<file path="config.mk">
export PLATFORM = ihp-sg13g2
export DESIGN_NAME = xnor_match_scorer_flat
export DESIGN_NICKNAME = d
export VERILOG_FILES = /design/src/rtl/xnor_score_pkg.sv /design/src/rtl/xnor_match_scorer_if.sv /design/src/rtl/bit_popcount.sv /design/src/rtl/xnor_match_scorer.sv /design/src/flat_wrapper.sv
export SDC_FILE = /design/constraint.sdc
export NUM_CORES = 1
export LEC_CHECK = 0
export BUFFER_PORTS_ARGS = -buffer_cell sg13g2_buf_2
export CORE_ASPECT_RATIO = 1.1
export CORE_MARGIN = 24
export CORE_UTILIZATION = 45
export CTS_BUF_LIST = sg13g2_buf_4 sg13g2_buf_8
export DETAILED_ROUTE_END_ITERATION = 12
export GPL_TIMING_DRIVEN = 0
export PLACE_DENSITY = 0.66
export RECOVER_POWER = 25
export SLEW_MARGIN = 30
export SYNTH_ARGS = -nofsm -noshare
export SYNTH_HDL_FRONTEND = slang
export SYNTH_SLANG_ARGS = --single-unit
</file>
<file path="constraint.sdc">
create_clock -name clk -period 1.47 [get_ports clk]
set_input_delay 0.294 -clock clk [delete_from_list [all_inputs] [get_ports clk]]
set_output_delay 0.294 -clock clk [all_outputs]
set_load 0.01 [all_outputs]
</file>
<file path="src/rtl/xnor_score_pkg.sv">
// xnor_score_pkg: width helpers and saturating increment shared by the match scorer
package xnor_score_pkg;

    function automatic int clog2(input int n);
        int r = 0;
        for (int v = n - 1; v > 0; v = v >> 1) r++;
        return r;
    endfunction

    function automatic int score_w(input int width);
        return clog2(width + 1);
    endfunction

    function automatic logic [31:0] sat_inc(input logic [31:0] v, input int w);
        return (v == (32'd1 << w) - 32'd1) ? v : v + 32'd1;
    endfunction

endpackage

</file>
<file path="src/rtl/xnor_match_scorer_if.sv">
// xnor_match_scorer_if: input word handshake, clear and scored result beat
interface xnor_match_scorer_if #(
    parameter int WIDTH = 8,
    parameter int CNT_W = 8
);
    localparam int SCORE_W = xnor_score_pkg::score_w(WIDTH);

    logic [WIDTH-1:0]   eq_bits;
    logic               in_valid;
    logic               in_ready;
    logic               clear;
    logic               out_valid;
    logic               out_ready;
    logic [SCORE_W-1:0] score;
    logic               hit;
    logic [CNT_W-1:0]   streak;
    logic [CNT_W-1:0]   total;

    modport master (
        output eq_bits, in_valid, clear, out_ready,
        input  in_ready, out_valid, score, hit, streak, total
    );

    modport slave (
        input  eq_bits, in_valid, clear, out_ready,
        output in_ready, out_valid, score, hit, streak, total
    );

endinterface

</file>
<file path="src/rtl/bit_popcount.sv">
// bit_popcount: combinational adder tree counting the ones in a word
module bit_popcount
    import xnor_score_pkg::*;
#(
    parameter int WIDTH = 8
) (
    input  logic [WIDTH-1:0]          bits,
    output logic [score_w(WIDTH)-1:0] count
);
    localparam int SCORE_W = score_w(WIDTH);

    if (WIDTH == 1) begin : g_leaf
        assign count = bits;
    end else begin : g_node
        localparam int LO = WIDTH / 2;
        localparam int HI = WIDTH - LO;
        logic [score_w(LO)-1:0] lo_c;
        logic [score_w(HI)-1:0] hi_c;
        bit_popcount #(.WIDTH(LO)) u_lo (.bits(bits[LO-1:0]),     .count(lo_c));
        bit_popcount #(.WIDTH(HI)) u_hi (.bits(bits[WIDTH-1:LO]), .count(hi_c));
        assign count = SCORE_W'(lo_c) + SCORE_W'(hi_c);
    end

endmodule

</file>
<file path="src/rtl/xnor_match_scorer.sv">
// xnor_match_scorer: two-stage scorer of XNOR match words with saturating hit streak/total counters
module xnor_match_scorer
    import xnor_score_pkg::*;
#(
    parameter int WIDTH  = 8,
    parameter int THRESH = WIDTH,
    parameter int CNT_W  = 8
) (
    input logic                 clk,
    input logic                 rst_n,
    xnor_match_scorer_if.slave  bus
);
    localparam int SCORE_W = score_w(WIDTH);

    logic [WIDTH-1:0]   s1_q;
    logic               s1_v, out_v, hit_q, hit_d, s2_free, xfer, accept;
    logic [SCORE_W-1:0] pc, score_q;
    logic [CNT_W-1:0]   str_q, tot_q, str_b, tot_b, str_d, tot_d, streak_q, total_q;

    assign s2_free      = !out_v || bus.out_ready;
    assign xfer         = s1_v && s2_free;
    assign bus.in_ready = rst_n && (!s1_v || s2_free);
    assign accept       = bus.in_valid && bus.in_ready;

    assign bus.out_valid = out_v;
    assign bus.score     = score_q;
    assign bus.hit       = hit_q;
    assign bus.streak    = streak_q;
    assign bus.total     = total_q;

    bit_popcount #(.WIDTH(WIDTH)) u_popcount (.bits(s1_q), .count(pc));

    // next counter values for the beat in S1; a same-cycle clear restarts from zero
    always_comb begin
        hit_d = int'(pc) >= THRESH;
        str_b = bus.clear ? '0 : str_q;
        tot_b = bus.clear ? '0 : tot_q;
        str_d = hit_d ? CNT_W'(sat_inc(32'(str_b), CNT_W)) : '0;
        tot_d = hit_d ? CNT_W'(sat_inc(32'(tot_b), CNT_W)) : tot_b;
    end

    // S1 capture, S1->S2 transfer with counter update, and output consume
    always_ff @(posedge clk) begin
        if (!rst_n) begin
            s1_q     <= '0;
            s1_v     <= 1'b0;
            out_v    <= 1'b0;
            score_q  <= '0;
            hit_q    <= 1'b0;
            streak_q <= '0;
            total_q  <= '0;
            str_q    <= '0;
            tot_q    <= '0;
        end else begin
            if (accept) s1_q <= bus.eq_bits;
            s1_v <= accept || (s1_v && !xfer);
            if (xfer) begin
                out_v    <= 1'b1;
                score_q  <= pc;
                hit_q    <= hit_d;
                streak_q <= str_d;
                total_q  <= tot_d;
                str_q    <= str_d;
                tot_q    <= tot_d;
            end else begin
                if (bus.out_ready) out_v <= 1'b0;
                if (bus.clear) begin
                    str_q <= '0;
                    tot_q <= '0;
                end
            end
        end
    end

endmodule

</file>
<file path="src/flat_wrapper.sv">
// flat-port wrapper written by rule: the top's interface ports become plain ports
module xnor_match_scorer_flat import xnor_score_pkg::*;
#(
    parameter int WIDTH  = 8,
    parameter int THRESH = WIDTH,
    parameter int CNT_W  = 8
)
  (clk, rst_n, bus_eq_bits, bus_in_valid, bus_clear, bus_out_ready, bus_in_ready, bus_out_valid, bus_score, bus_hit, bus_streak, bus_total);
  xnor_match_scorer_if #(.WIDTH(WIDTH), .CNT_W(CNT_W)) bus_i ();
  input logic clk;
  input logic rst_n;
  input wire logic [$bits(bus_i.eq_bits)-1:0] bus_eq_bits;
  input wire logic [$bits(bus_i.in_valid)-1:0] bus_in_valid;
  input wire logic [$bits(bus_i.clear)-1:0] bus_clear;
  input wire logic [$bits(bus_i.out_ready)-1:0] bus_out_ready;
  output wire logic [$bits(bus_i.in_ready)-1:0] bus_in_ready;
  output wire logic [$bits(bus_i.out_valid)-1:0] bus_out_valid;
  output wire logic [$bits(bus_i.score)-1:0] bus_score;
  output wire logic [$bits(bus_i.hit)-1:0] bus_hit;
  output wire logic [$bits(bus_i.streak)-1:0] bus_streak;
  output wire logic [$bits(bus_i.total)-1:0] bus_total;
  assign bus_i.eq_bits = bus_eq_bits;
  assign bus_i.in_valid = bus_in_valid;
  assign bus_i.clear = bus_clear;
  assign bus_i.out_ready = bus_out_ready;
  assign bus_in_ready = bus_i.in_ready;
  assign bus_out_valid = bus_i.out_valid;
  assign bus_score = bus_i.score;
  assign bus_hit = bus_i.hit;
  assign bus_streak = bus_i.streak;
  assign bus_total = bus_i.total;
  xnor_match_scorer #(.WIDTH(WIDTH), .THRESH(THRESH), .CNT_W(CNT_W)) u_core (.clk(clk), .rst_n(rst_n), .bus(bus_i));
endmodule
</file>
### Word level (Yosys, flattened, before mapping)

Cells that the tools add are included.

| operators by class | value |
|---|---|
| $add $sub $neg | 9 |
| multiply operators | 0 |
| div/mod/pow operators | 0 |
| order comparisons | 1 |
| eq/ne operators | 2 |
| shift-type cells | 0 |
| mux-type cells | 10 |
| bitwise operators | 0 |
| reduce and logical (&&, ||, !) cells | 11 |

Operators with widths:

| kind | count |
|---|---|
| $mux 8 | 8 |
| $add 8x1->8 const B | 2 |
| $eq 8x8->1 const B | 2 |
| $add 1x1->2 | 4 |
| $add 2x2->3 | 2 |
| $add 3x3->4 | 1 |
| $ge 4x4->1 const B | 1 |
| $logic_and 1x1->1 | 4 |
| $logic_not 1->1 | 3 |
| $logic_or 1x1->1 | 3 |
| $mux 1 | 2 |
| $reduce_bool 2->1 | 1 |

| storage, ports and cells | value |
|---|---|
| bits in registers | 47 |
| bits in latches | 0 |
| RAM bits | 0 |
| memory bits (read-only) | 0 |
| bits of input ports | 13 |
| output and inout port bits | 23 |
| logic and storage cells | 42 |
| memories kept | 0 |

### Longest topological paths before layout

Gate-level depths: netlist of run 1.

| logic depth | value |
|---|---|
| depth in word-level cells | 6 |
| gate-level depth with buffers | 8 |
| mapped depth without buffers | 6 |

### Cells and area by module

From an unflattened synthesis of run 1, not the netlist that was laid out.

| unflattened totals | value |
|---|---|
| cells, all modules | 287 |
| area, all modules | 4628.4 um^2 |

By module, submodules not included:

| module | instances | cells each | area each (um^2) |
|---|---|---|---|
| xnor_match_scorer | 1 | 245 | 4194.8 |
| bit_popcount (u_core.u_popcount.g_node.u_hi ...) | 2 | 7 | 74.4 |
| bit_popcount (u_core.u_popcount) | 1 | 12 | 132.5 |
| bit_popcount (u_core.u_popcount.g_node.u_hi.g_node.u_hi ...) | 4 | 2 | 23.6 |
| bit_popcount (u_core.u_popcount.g_node.u_hi.g_node.u_hi.g_node.u_hi ...) | 8 | 1 | 7.3 |

### Worst setup path after synthesis of run 1

Ideal clock, no wire load.

| timing path | value |
|---|---|
| path type | register to register |
| start | register u_core.s1_q[5] |
| end | register u_core.total_q[5] (netlist: u_core.bus.total[5]) |
| library setup time | 0.127 ns |
| data arrival time | 1.324 ns |
| slack | 0.019 ns |
| stages on the path, launching flop included | 9 |
| path buffers | 2 |
| clock period less this slack | 1.451 ns |
| cells stage by stage | dfrbpq_1 buf_16 xor2_1 nand2b_1 a221oi_1 nor4_2 buf_8 a221oi_1 nor3_2 |

| on the way | value |
|---|---|
| longest elaborated chain between the ends | 5 |

RTL lines:

| what | line | source |
|---|---|---|
| from (decl) | xnor_match_scorer.sv:15 | `logic [WIDTH-1:0] s1_q;` |
| from (signal assigned) | xnor_match_scorer.sv:55 | `if (accept) s1_q <= bus.eq_bits;` |
| $add 1x1->2 | bit_popcount.sv:21 | `assign count = SCORE_W'(lo_c) + SCORE_W'(hi_c);` |
| $add 2x2->3 | bit_popcount.sv:21 |  |
| $add 3x3->4 | bit_popcount.sv:21 |  |
| $ge 4x4->1 | xnor_match_scorer.sv:35 | `hit_d = int'(pc) >= THRESH;` |
| $mux 8 | xnor_match_scorer.sv:39 | `tot_d = hit_d ? CNT_W'(sat_inc(32'(tot_b), CNT_W)) : tot_b;` |
| to (signal assigned) | xnor_match_scorer.sv:62 | `total_q <= tot_d;` |
| to (decl) | xnor_match_scorer.sv:18 | `logic [CNT_W-1:0] str_q, tot_q, str_b, tot_b, str_d, tot_d, streak_q, total_q;` |

Every way passes these cells.
A chain may end at the register's enable or synchronous reset.

### Worst setup path in the final report of run 1

| timing path | value |
|---|---|
| start | register u_core.s1_q[3] |
| end | register u_core.streak_q[5] (netlist: u_core.bus.streak[5]) |

| on the way | value |
|---|---|
| longest elaborated chain between the ends | 5 |

RTL lines:

| what | line | source |
|---|---|---|
| $add 1x1->2 | bit_popcount.sv:21 |  |
| $add 2x2->3 | bit_popcount.sv:21 |  |
| $add 3x3->4 | bit_popcount.sv:21 |  |
| $ge 4x4->1 | xnor_match_scorer.sv:35 |  |
| $mux 8 | xnor_match_scorer.sv:38 | `str_d = hit_d ? CNT_W'(sat_inc(32'(str_b), CNT_W)) : '0;` |
| to (signal assigned) | xnor_match_scorer.sv:61 | `streak_q <= str_d;` |
| to (decl) | xnor_match_scorer.sv:18 |  |

Every way passes these cells.

==> results of run 1 <==
worst paths after layout:
kind | endpoint | cells after the start | startpoint
setup / recovery | u_core.bus.streak[5] | 11 | u_core.s1_q[3]
hold / removal | u_core.s1_q[6] | 3 | bus_eq_bits[6]
setup reg to reg | u_core.bus.streak[5] | 11 | u_core.s1_q[3]
hold reg to reg | u_core.bus.streak[6] | 2 | u_core.bus.streak[6]
through the flow:
step | instance area (um2) | std cells | util (%) | total power (uW)
final | 7160 | 520 | 62.1 | 2630
after global routing | 7160 | 520 | 62.1 | 2730
after CTS | 6880 | 501 | 59.7 | 2620
after detailed placement | 6260 | 466 | 54.3 | 2060
after global placement | 6120 | 446 | 53.1 | 2040
after floorplan | 5810 | 412 | - | 1970
worst max-delay path: cells and delay by family, from the launching register on:
| kind | cells | cell delay [ps] |
|---|---|---|
| buffers and inverters | 6 | 560 |
| DFF | 1 | 210 |
| AOI/OAI and AO/OA | 2 | 220 |
| and+or+nand+nor | 3 | 400 |
sequential cells by signal, summed over array words and instances (netlist names):
signal / cells
u_core.bus.score: 4
u_core.str_q: 8
u_core.tot_q: 8
u_core.bus.streak: 8
u_core.bus.out_valid: 1
u_core.s1_q: 8
u_core.bus.total: 8
u_core.s1_v: 1
cells in the mapped netlist:
library cell	count
and4_1	5
nor2_1	26
nor4_1	7
buf_1	10
nand2b_1	9
or4_1	1
a22oi_1	6
and3_1	2
a21oi_1	32
dfrbpq_1	46
nor3_1	13
or2_2	1
nor2_2	1
xnor2_1	7
or2_1	8
buf_2	1
nand4_1	11
buf_16	1
o21ai_1	34
nand3b_1	4
xor2_1	5
a221oi_1	6
nor4_2	2
buf_8	7
nand2_1	32
a21o_1	7
buf_4	4
nor3_2	1
inv_1	18
nand3_1	32
tiehi	1
inv_2	1
and2_1	7
nor2b_1	9
mux2_1	10
power groups by stage:
| stage | sequential [uW] | combinational [uW] | clock (uW) |
|---|---|---|---|
| after CTS | 1750 | 338 | 537 |
| after floorplan | 1770 | 208 | 0 |
| after global placement | 1760 | 280 | 0 |
| final | 1750 | 362 | 523 |
| after detailed placement | 1770 | 296 | 0 |
| after global routing | 1750 | 396 | 590 |
cell families after synthesis:
| kind of cell | after synthesis | share of synthesized area, % |
|---|---|---|
| mux | 10 | 3.31 |
| buf+inv | 42 | 8.31 |
| compound gates | 85 | 15.3 |
| flops | 46 | 41.1 |
| simple gates | 171 | 28.6 |
| other cells | 1 | 0.132 |
| xor+xnor | 12 | 3.18 |
placed cells by master (no fill, tap or decap), drive strengths merged:
cell type,count
buf,129
inv,21
nor3,14
nand3,32
nor2,27
xnor2,7
xor2,5
o21ai,34
dfrbpq,46
nor2b,9
nand3b,4
nor4,9
and2,7
and4,5
nand2b,9
mux2,10
a22oi,6
and3,2
tiehi,46
or4,1
or2,9
nand2,32
a21o,7
a221oi,6
nand4,11
a21oi,32
repair_timing:
action | CTS | global route
setup buffers | 26 | 23
hold buffers | 0 | 0
resized for setup | 45 | 24
endpoints found under the setup margin | 36 | 36
pin swaps | 17 | 33
layout make-up:
class,instances,area (um2)
Fill cell,634,4370
Clock inverter,2,10.9
Sequential cell,46,2260
Tie cell,46,334
Clock buffer,9,131
Multi-Input combinational cell,278,2890
Timing Repair Buffer,99,1090
Inverter,19,111
Buffer,21,325
layer usage:
metal | routed length (um) | part of all wire [%]
Metal4 | 810 | 6.5
Metal2 | 6430 | 52
Metal3 | 5170 | 42
Metal5 | 44 | 0.35
==> reports/metrics.csv, run 1 <==
metric,value,unit
ys_ff_latch,46,
finalSetupTns,-313,ps
initialDrtViolationCount,263,
fp.dieArea,25100,um2
pwr_density_cell,367,nW/um2
metal4_usage,0.0734,%
tap_cells,0,
io_pins,36,
fin_crit_sh,104,%
leakagePower,0.313,uW
p_seq_share,66.4,%
cap_violations,0,
hold_viol,0,
grt_pass1_vias,3000,
hpwl,8970,um
cts_tree,built,
comb_power_share,13.8,%
htreeDepth,3,
synthToLayoutAreaGrowth,30.6,%
grt_pass1_wl,19200,um
initial_core_util,47.6,%
die_h,164,um
hold_ws,220,ps
grt_util_metal3,10.1,%
syn_area,5480,um2
path_max_fanout,8,
antenna_found_initial,0,
start_kind,register,
synthTopCellsByArea,"dfrbpq_1, o21ai_1, a21oi_1",
p_sw,511,uW
vias,3129,
clk_latency,240,ps
fin_nets,533,
p_int,2120,uW
drv_fanout,0,
cts_buffer_depth,2,
rrSetupSlack,-50,ps
die_w,153,um
dpl_worst_slack,-756,ps
grt_max_degree,9,
cts_root_buf,buf_4,
grt_use_total,6.73,%
period_minus_slack,1520,ps
slowest_stage,dfrbpq_2,
cp_slowest_stage_delay,210,ps
clk_pin_slew_worst_paths,60,ps
drv_slew,0,
rsz0062_at_grt,yes,
cts_buffers,9,
wire_per_inst,24.0,um
slew_headroom,84.1,%
avgSynthCellArea,14.9,um2
rows,29,
synth-seq-area-share,41.1,%
post_synth_num_cell_types,35,
netlist_instances,367,
pwr-share-clk,19.9,%
vdd_ir_drop_max,4100,uV
top_usage_layer,Metal2,
place_congestion,0.485,
worstPathCellList,"buf_8, buf_16, buf_4, nor2b_2, a221oi_1, buf_4, nor4_2, buf_2, buf_8, nand3b_1, a21oi_1",
yosysTopAreaCell,dfrbpq_1,
switching_share,19.4,%
crit_type,reg -> reg,
diodes,0,
status,"complete, but fails checks",
postRouteAntennaNets,0,
endpoint_kind,register,
fmax,0.657,GHz
grt-ovfl-total,0,
route.detailed.drc,0,
core,11500,um2
finalClockSkew,11.6,ps
ys.warnings.count,1,
required,1570,ps
drive_above_1_share,19.4,%
synth_top_area_share,41.1,%
setup_slack,-51.6,ps
cts_sinks,46,
viasPerCell,6.02,
arrival,1630,ps
drt_wl_total,12500,um
failed_checks,negative setup slack,
setup_viol,15,
first_pass_iters,4,
portBuffers,34,
groute.layer.metal2.usage,17.7,%
hold_path_class,in -> reg,
worst_pin_slew,398,ps
(Power assumes the default switching activity.)
==> inputs of run 2 (changes only) <==
--- a/config.mk
+++ b/config.mk
@@ -5,7 +5,7 @@
 export SDC_FILE = /design/constraint.sdc
 export NUM_CORES = 1
 export LEC_CHECK = 0
-export BUFFER_PORTS_ARGS = -buffer_cell sg13g2_buf_2
+export BUFFER_PORTS_ARGS = -buffer_cell sg13g2_buf_4
 export CORE_ASPECT_RATIO = 1.1
 export CORE_MARGIN = 24
 export CORE_UTILIZATION = 45
==> reports/metrics.csv, run 2 (same netlist as run 1, synthesis figures left out) <==
metric,value,unit,change
fmax,0.645,GHz,-1.8%
core,11500,um2,unchanged
cts_buffer_depth,2,,unchanged
clk_latency,250,ps,about the same
cts.hold.buffers_added,0,,unchanged
fp.dieArea,25100,um2,unchanged
grt_use_total,6.96,%,+0.23 points
endpoint_kind,register,,
drv_slew,0,,unchanged
grt-ovfl-total,0,,unchanged
holdCritStartpoint,bus_eq_bits[6],,
wl_metal2,6520,um,+1.4%
dr_wl_metal4,1090,um,+34%
setup_viol,28,,+13
final_cell_mix,"buf_1, tiehi, buf_4, dfrbpq_1, o21ai_1",,
grt_pass1_wl,19600,um,+2.1%
initial_core_util,47.6,%,unchanged
hold_viol,0,,unchanged
vdd_ir_drop_max,4640,uV,+13%
metal3_length,5280,um,+2.0%
cts_root_buf,buf_4,,
start_kind,register,,
cts_sinks,46,,unchanged
fin_util,64.4,%,+2.2 points
rows,29,,unchanged
final_common_cell,buf_1,,
r2r-start,u_core.s1_q[6],,
antenna_found_initial,0,,unchanged
required,1580,ps,about the same
dp.cells,466,,unchanged
rsz0062_at_grt,yes,,
finalSetupTns,-1010,ps,-695 ps
fin_nets,544,,+2.1%
instances_no_fill,531,,+2.1%
period_minus_slack,1550,ps,+28.1 ps
whs_path_depth,3,,unchanged
crit_type,reg -> reg,,
first_pass_iters,5,,+1
slew_headroom,84.1,%,about the same
route.detailed.drc,0,,unchanged
grt_max_degree,9,,unchanged
postRouteAntennaNets,0,,unchanged
die_w,153,um,unchanged
pwr_density_cell,359,nW/um2,-2.3%
leakagePower,0.305,uW,-2.7%
die_h,164,um,unchanged
synthToLayoutAreaGrowth,35.3,%,
cts_buffers,9,,unchanged
cap_violations,0,,unchanged
place_congestion,0.486,,about the same
path_max_fanout,8,,unchanged
clk_pin_slew_worst_paths,60,ps,about the same
hold_path_class,in -> reg,,
failed_checks,negative setup slack,,
drive_above_1_share,21.5,%,+2.0 points
vias,3186,,+1.8%
htreeDepth,3,,unchanged
drv_fanout,0,,unchanged
min_to,u_core.s1_q[6],,
dpl_worst_slack,-718,ps,+38.4 ps
initialDrtViolationCount,317,,+21%
setup_slack,-79.7,ps,-28.1 ps
worst_pin_slew,399,ps,+0.663 ps
drt_wl_total,12900,um,+3.4%
diodes,0,,unchanged
cts_tree,built,,
io_pins,36,,unchanged
portBuffers,34,,unchanged
viasPerCell,6.00,,-0.29%
rrSetupSlack,-80,ps,-30 ps
hpwl,9050,um,+0.94%
grt_pass1_vias,3024,,+0.80%
tap_cells,0,,unchanged
ff2ff_path_depth,10,,-1
arrival,1660,ps,+30 ps
status,"complete, but fails checks",,
wire_per_inst,24.3,um,+1.3%
finalClockSkew,13.1,ps,+1.50 ps
fin_crit_sh,105,%,+1.9 points
r2r-end,u_core.bus.streak[5],,
[run 2: cell count changes in the layout (fill, tap and decap cells not counted), sizes merged]
cell         change
dlygate4sd2      +4
buf              +7
[run 2: worst max path at each step]
stage                                      end  depth (start not counted)            from  slack (ps)
final                     u_core.bus.streak[5]                         10  u_core.s1_q[6]         -80
after global routing      u_core.bus.streak[0]                         11  u_core.s1_q[6]        -200
after CTS                      u_core.str_q[3]                         12  u_core.s1_q[3]         -60
after detailed placement       u_core.str_q[3]                         10  u_core.s1_q[5]        -720
after global placement         u_core.str_q[3]                          7  u_core.s1_q[0]        -300
after floorplan            u_core.bus.total[5]                          8  u_core.s1_q[5]          20
[run 2: metrics by stage]
| stage | power [uW] | hold WS [ps] | instance area [um2] |
|---|---|---|---|
| after CTS | 2660 | 202 | 7170 |
| after global routing | 2770 | 184 | 7420 |
| after global placement | 2060 | 285 | 6300 |
| final | 2660 | 209 | 7420 |
| after detailed placement | 2080 | 291 | 6450 |
| after floorplan | 1970 | 288 | 5810 |
[run 2: layout make-up]
type,count,area [um2]
clock buffer,9,131
inverter,19,111
multi-input combinational,278,2920
tie,46,334
fill,605,4110
sequential,46,2260
buffer,19,234
clock inverter,2,10.9
timing repair buffer,112,1410
[run 2: repair_timing]
item,in CTS,in global routing
setup endpoints to repair,36,36
pin swaps,24,32
setup buffers,46,22
resized for setup,48,32
[run 2: layer usage]
layer | track usage, % | part of all wire (%)
Metal5 | 0 | 0
Metal4 | 0.716 | 8.4
Metal3 | 10.1 | 41
Metal2 | 18.1 | 51
[run 2: critical path: stages (launching register included)]
cell	delay, ps
dfrbpq_2	220
buf_16	80
xor2_1	130
nand2b_1	110
a221oi_1	120
buf_2	120
nor4_2	150
buf_2	130
buf_8	90
nand3b_1	140
a21oi_1	110
[run 2: where the power goes]
part	switching (uW)	total [uW]	internal, uW
logic	206	389	183
registers	19.7	1750	1730
clock network	296	526	229
total	522	2660	2140
==> inputs of run 3 (changes only) <==
--- a/config.mk
+++ b/config.mk
@@ -14,6 +14,7 @@
 export GPL_TIMING_DRIVEN = 0
 export PLACE_DENSITY = 0.66
 export RECOVER_POWER = 25
+export SETUP_SLACK_MARGIN = 0.4
 export SLEW_MARGIN = 30
 export SYNTH_ARGS = -nofsm -noshare
 export SYNTH_HDL_FRONTEND = slang
==> reports/metrics.csv, run 3 (same netlist as run 1, synthesis figures left out) <==
metric,value,unit,change
clk_pin_slew_worst_paths,60,ps,about the same
route.detailed.drc,0,,unchanged
fp.dieArea,25100,um2,unchanged
drive_above_1_share,21.6,%,+0.092 points
setup_slack,-85.2,ps,-5.50 ps
endpoint_kind,register,,
fin_nets,546,,+0.37%
drv_fanout,0,,unchanged
viasPerCell,5.82,,-3.0%
grt-ovfl-total,0,,unchanged
final_cell_mix,"buf_1, tiehi, dfrbpq_1, buf_4, o21ai_1",,
p_total,2700,uW,+1.3%
cts_tree,built,,
fin_crit_sh,106,%,+0.37 points
required,1600,ps,+20 ps
grt_use_total,7.04,%,+0.079 points
arrival,1680,ps,+20 ps
pwr_density_cell,355,nW/um2,-1.2%
final_common_cell,buf_1,,
period_minus_slack,1560,ps,+5.50 ps
start_kind,register,,
antenna_found_initial,0,,unchanged
finalSetupTns,-1540,ps,-528 ps
die_h,164,um,unchanged
fmax,0.643,GHz,-0.35%
finalClockSkew,13.6,ps,+0.466 ps
clk_latency,240,ps,about the same
place_congestion,0.480,,-1.2%
drv_slew,0,,unchanged
initial_core_util,47.6,%,unchanged
postRouteAntennaNets,0,,unchanged
path_max_fanout,8,,unchanged
worst_pin_slew,249,ps,-150 ps
cts_sinks,46,,unchanged
status,"complete, but fails checks",,
rows,29,,unchanged
cap_violations,0,,unchanged
initialDrtViolationCount,172,,-46%
drt_wl_total,12900,um,about the same
io_pins,36,,unchanged
core,11500,um2,unchanged
tap_cells,0,,unchanged
leakagePower,0.296,uW,-2.8%
rrSetupSlack,-90,ps,about the same
wire_per_inst,24.0,um,-1.3%
cts_root_buf,buf_4,,
slew_headroom,90.1,%,+6.0 points
diodes,0,,unchanged
grt_max_degree,9,,unchanged
portBuffers,34,,unchanged
synthToLayoutAreaGrowth,38.6,%,
rsz0062_at_grt,yes,,
vdd_ir_drop_max,3340,uV,-28%
cts_buffers,9,,unchanged
setup_viol,31,,+11%
crit_type,reg -> reg,,
grt_pass1_vias,3070,,+1.5%
hpwl,9290,um,+2.6%
cts_buffer_depth,2,,unchanged
hold_path_class,in -> reg,,
htreeDepth,3,,unchanged
first_pass_iters,4,,-1
die_w,153,um,unchanged
fin_util,65.9,%,+1.6 points
grt_pass1_wl,20100,um,+2.8%
failed_checks,negative setup slack,,
hold_viol,0,,unchanged
vias,3131,,-1.7%
==> run 3: through the flow <==
| stage | setup WS (ps) | cell area (um2) | cells | hold WS, ps |
|---|---|---|---|---|
| after floorplan | 71.8 | 5880 | 412 | 292 |
| after global placement | -255 | 6370 | 446 | 285 |
| after detailed placement | -702 | 6520 | 466 | 288 |
| after CTS | -69.0 | 7310 | 520 | 211 |
| after global routing | -194 | 7600 | 538 | 207 |
| final | -85.2 | 7600 | 538 | 224 |
==> run 3: area by class of cell <==
type | instances | area (um2)
buffer | 23 | 368
clock buffer | 9 | 131
clock inverter | 7 | 38.1
fill | 598 | 3920
inverter | 19 | 112
multi-input combinational | 278 | 2920
sequential | 46 | 2260
tie | 46 | 334
timing repair buffer | 110 | 1440
==> run 3: metal layers <==
| layer | routed length [um] | up-vias | share of wire [%] | GRT usage, % |
|---|---|---|---|---|
| Metal4 | 615 | 0 | 4.8 | 0.459 |
| Metal3 | 5400 | 90 | 42 | 10.3 |
| Metal5 | 0 | - | 0 | 0 |
| Metal2 | 6870 | 1417 | 53 | 18.4 |
| Metal1 | - | 1624 | - | - |
==> run 3: path summary, 6_finish.rpt <==
check,from,end,cells after the start
max,u_core.s1_q[3],u_core.bus.score[1],14
min,bus_eq_bits[0],u_core.s1_q[0],3
max reg2reg,u_core.s1_q[3],u_core.bus.score[1],14
min reg2reg,u_core.bus.streak[1],u_core.bus.streak[1],2
==> run 3: worst max-delay path, cell delays in order (launching register included) <==
cell and delay (ps):
dfrbpq_2 210, buf_8 80, buf_8 80, a21oi_2 80, buf_1 80, buf_1 60
buf_1 70, buf_1 70, buf_1 70, buf_1 80, nor2_1 60, o21ai_1 190
o21ai_1 90, or4_1 200, nand4_1 40
==> run 3: repair_timing <==
item	in CTS	in global routing
hold buffers	0	0
endpoints found under the setup margin	42	46
resized for setup	48	22
endpoints found under the hold margin	0	0
setup buffers	38	18
pin swaps	29	20
==> run 3: power breakdown <==
| group | total [uW] | internal, uW | switching, uW |
|---|---|---|---|
| clock | 545 | 240 | 305 |
| combinational | 405 | 200 | 206 |
| sequential | 1740 | 1730 | 19.4 |
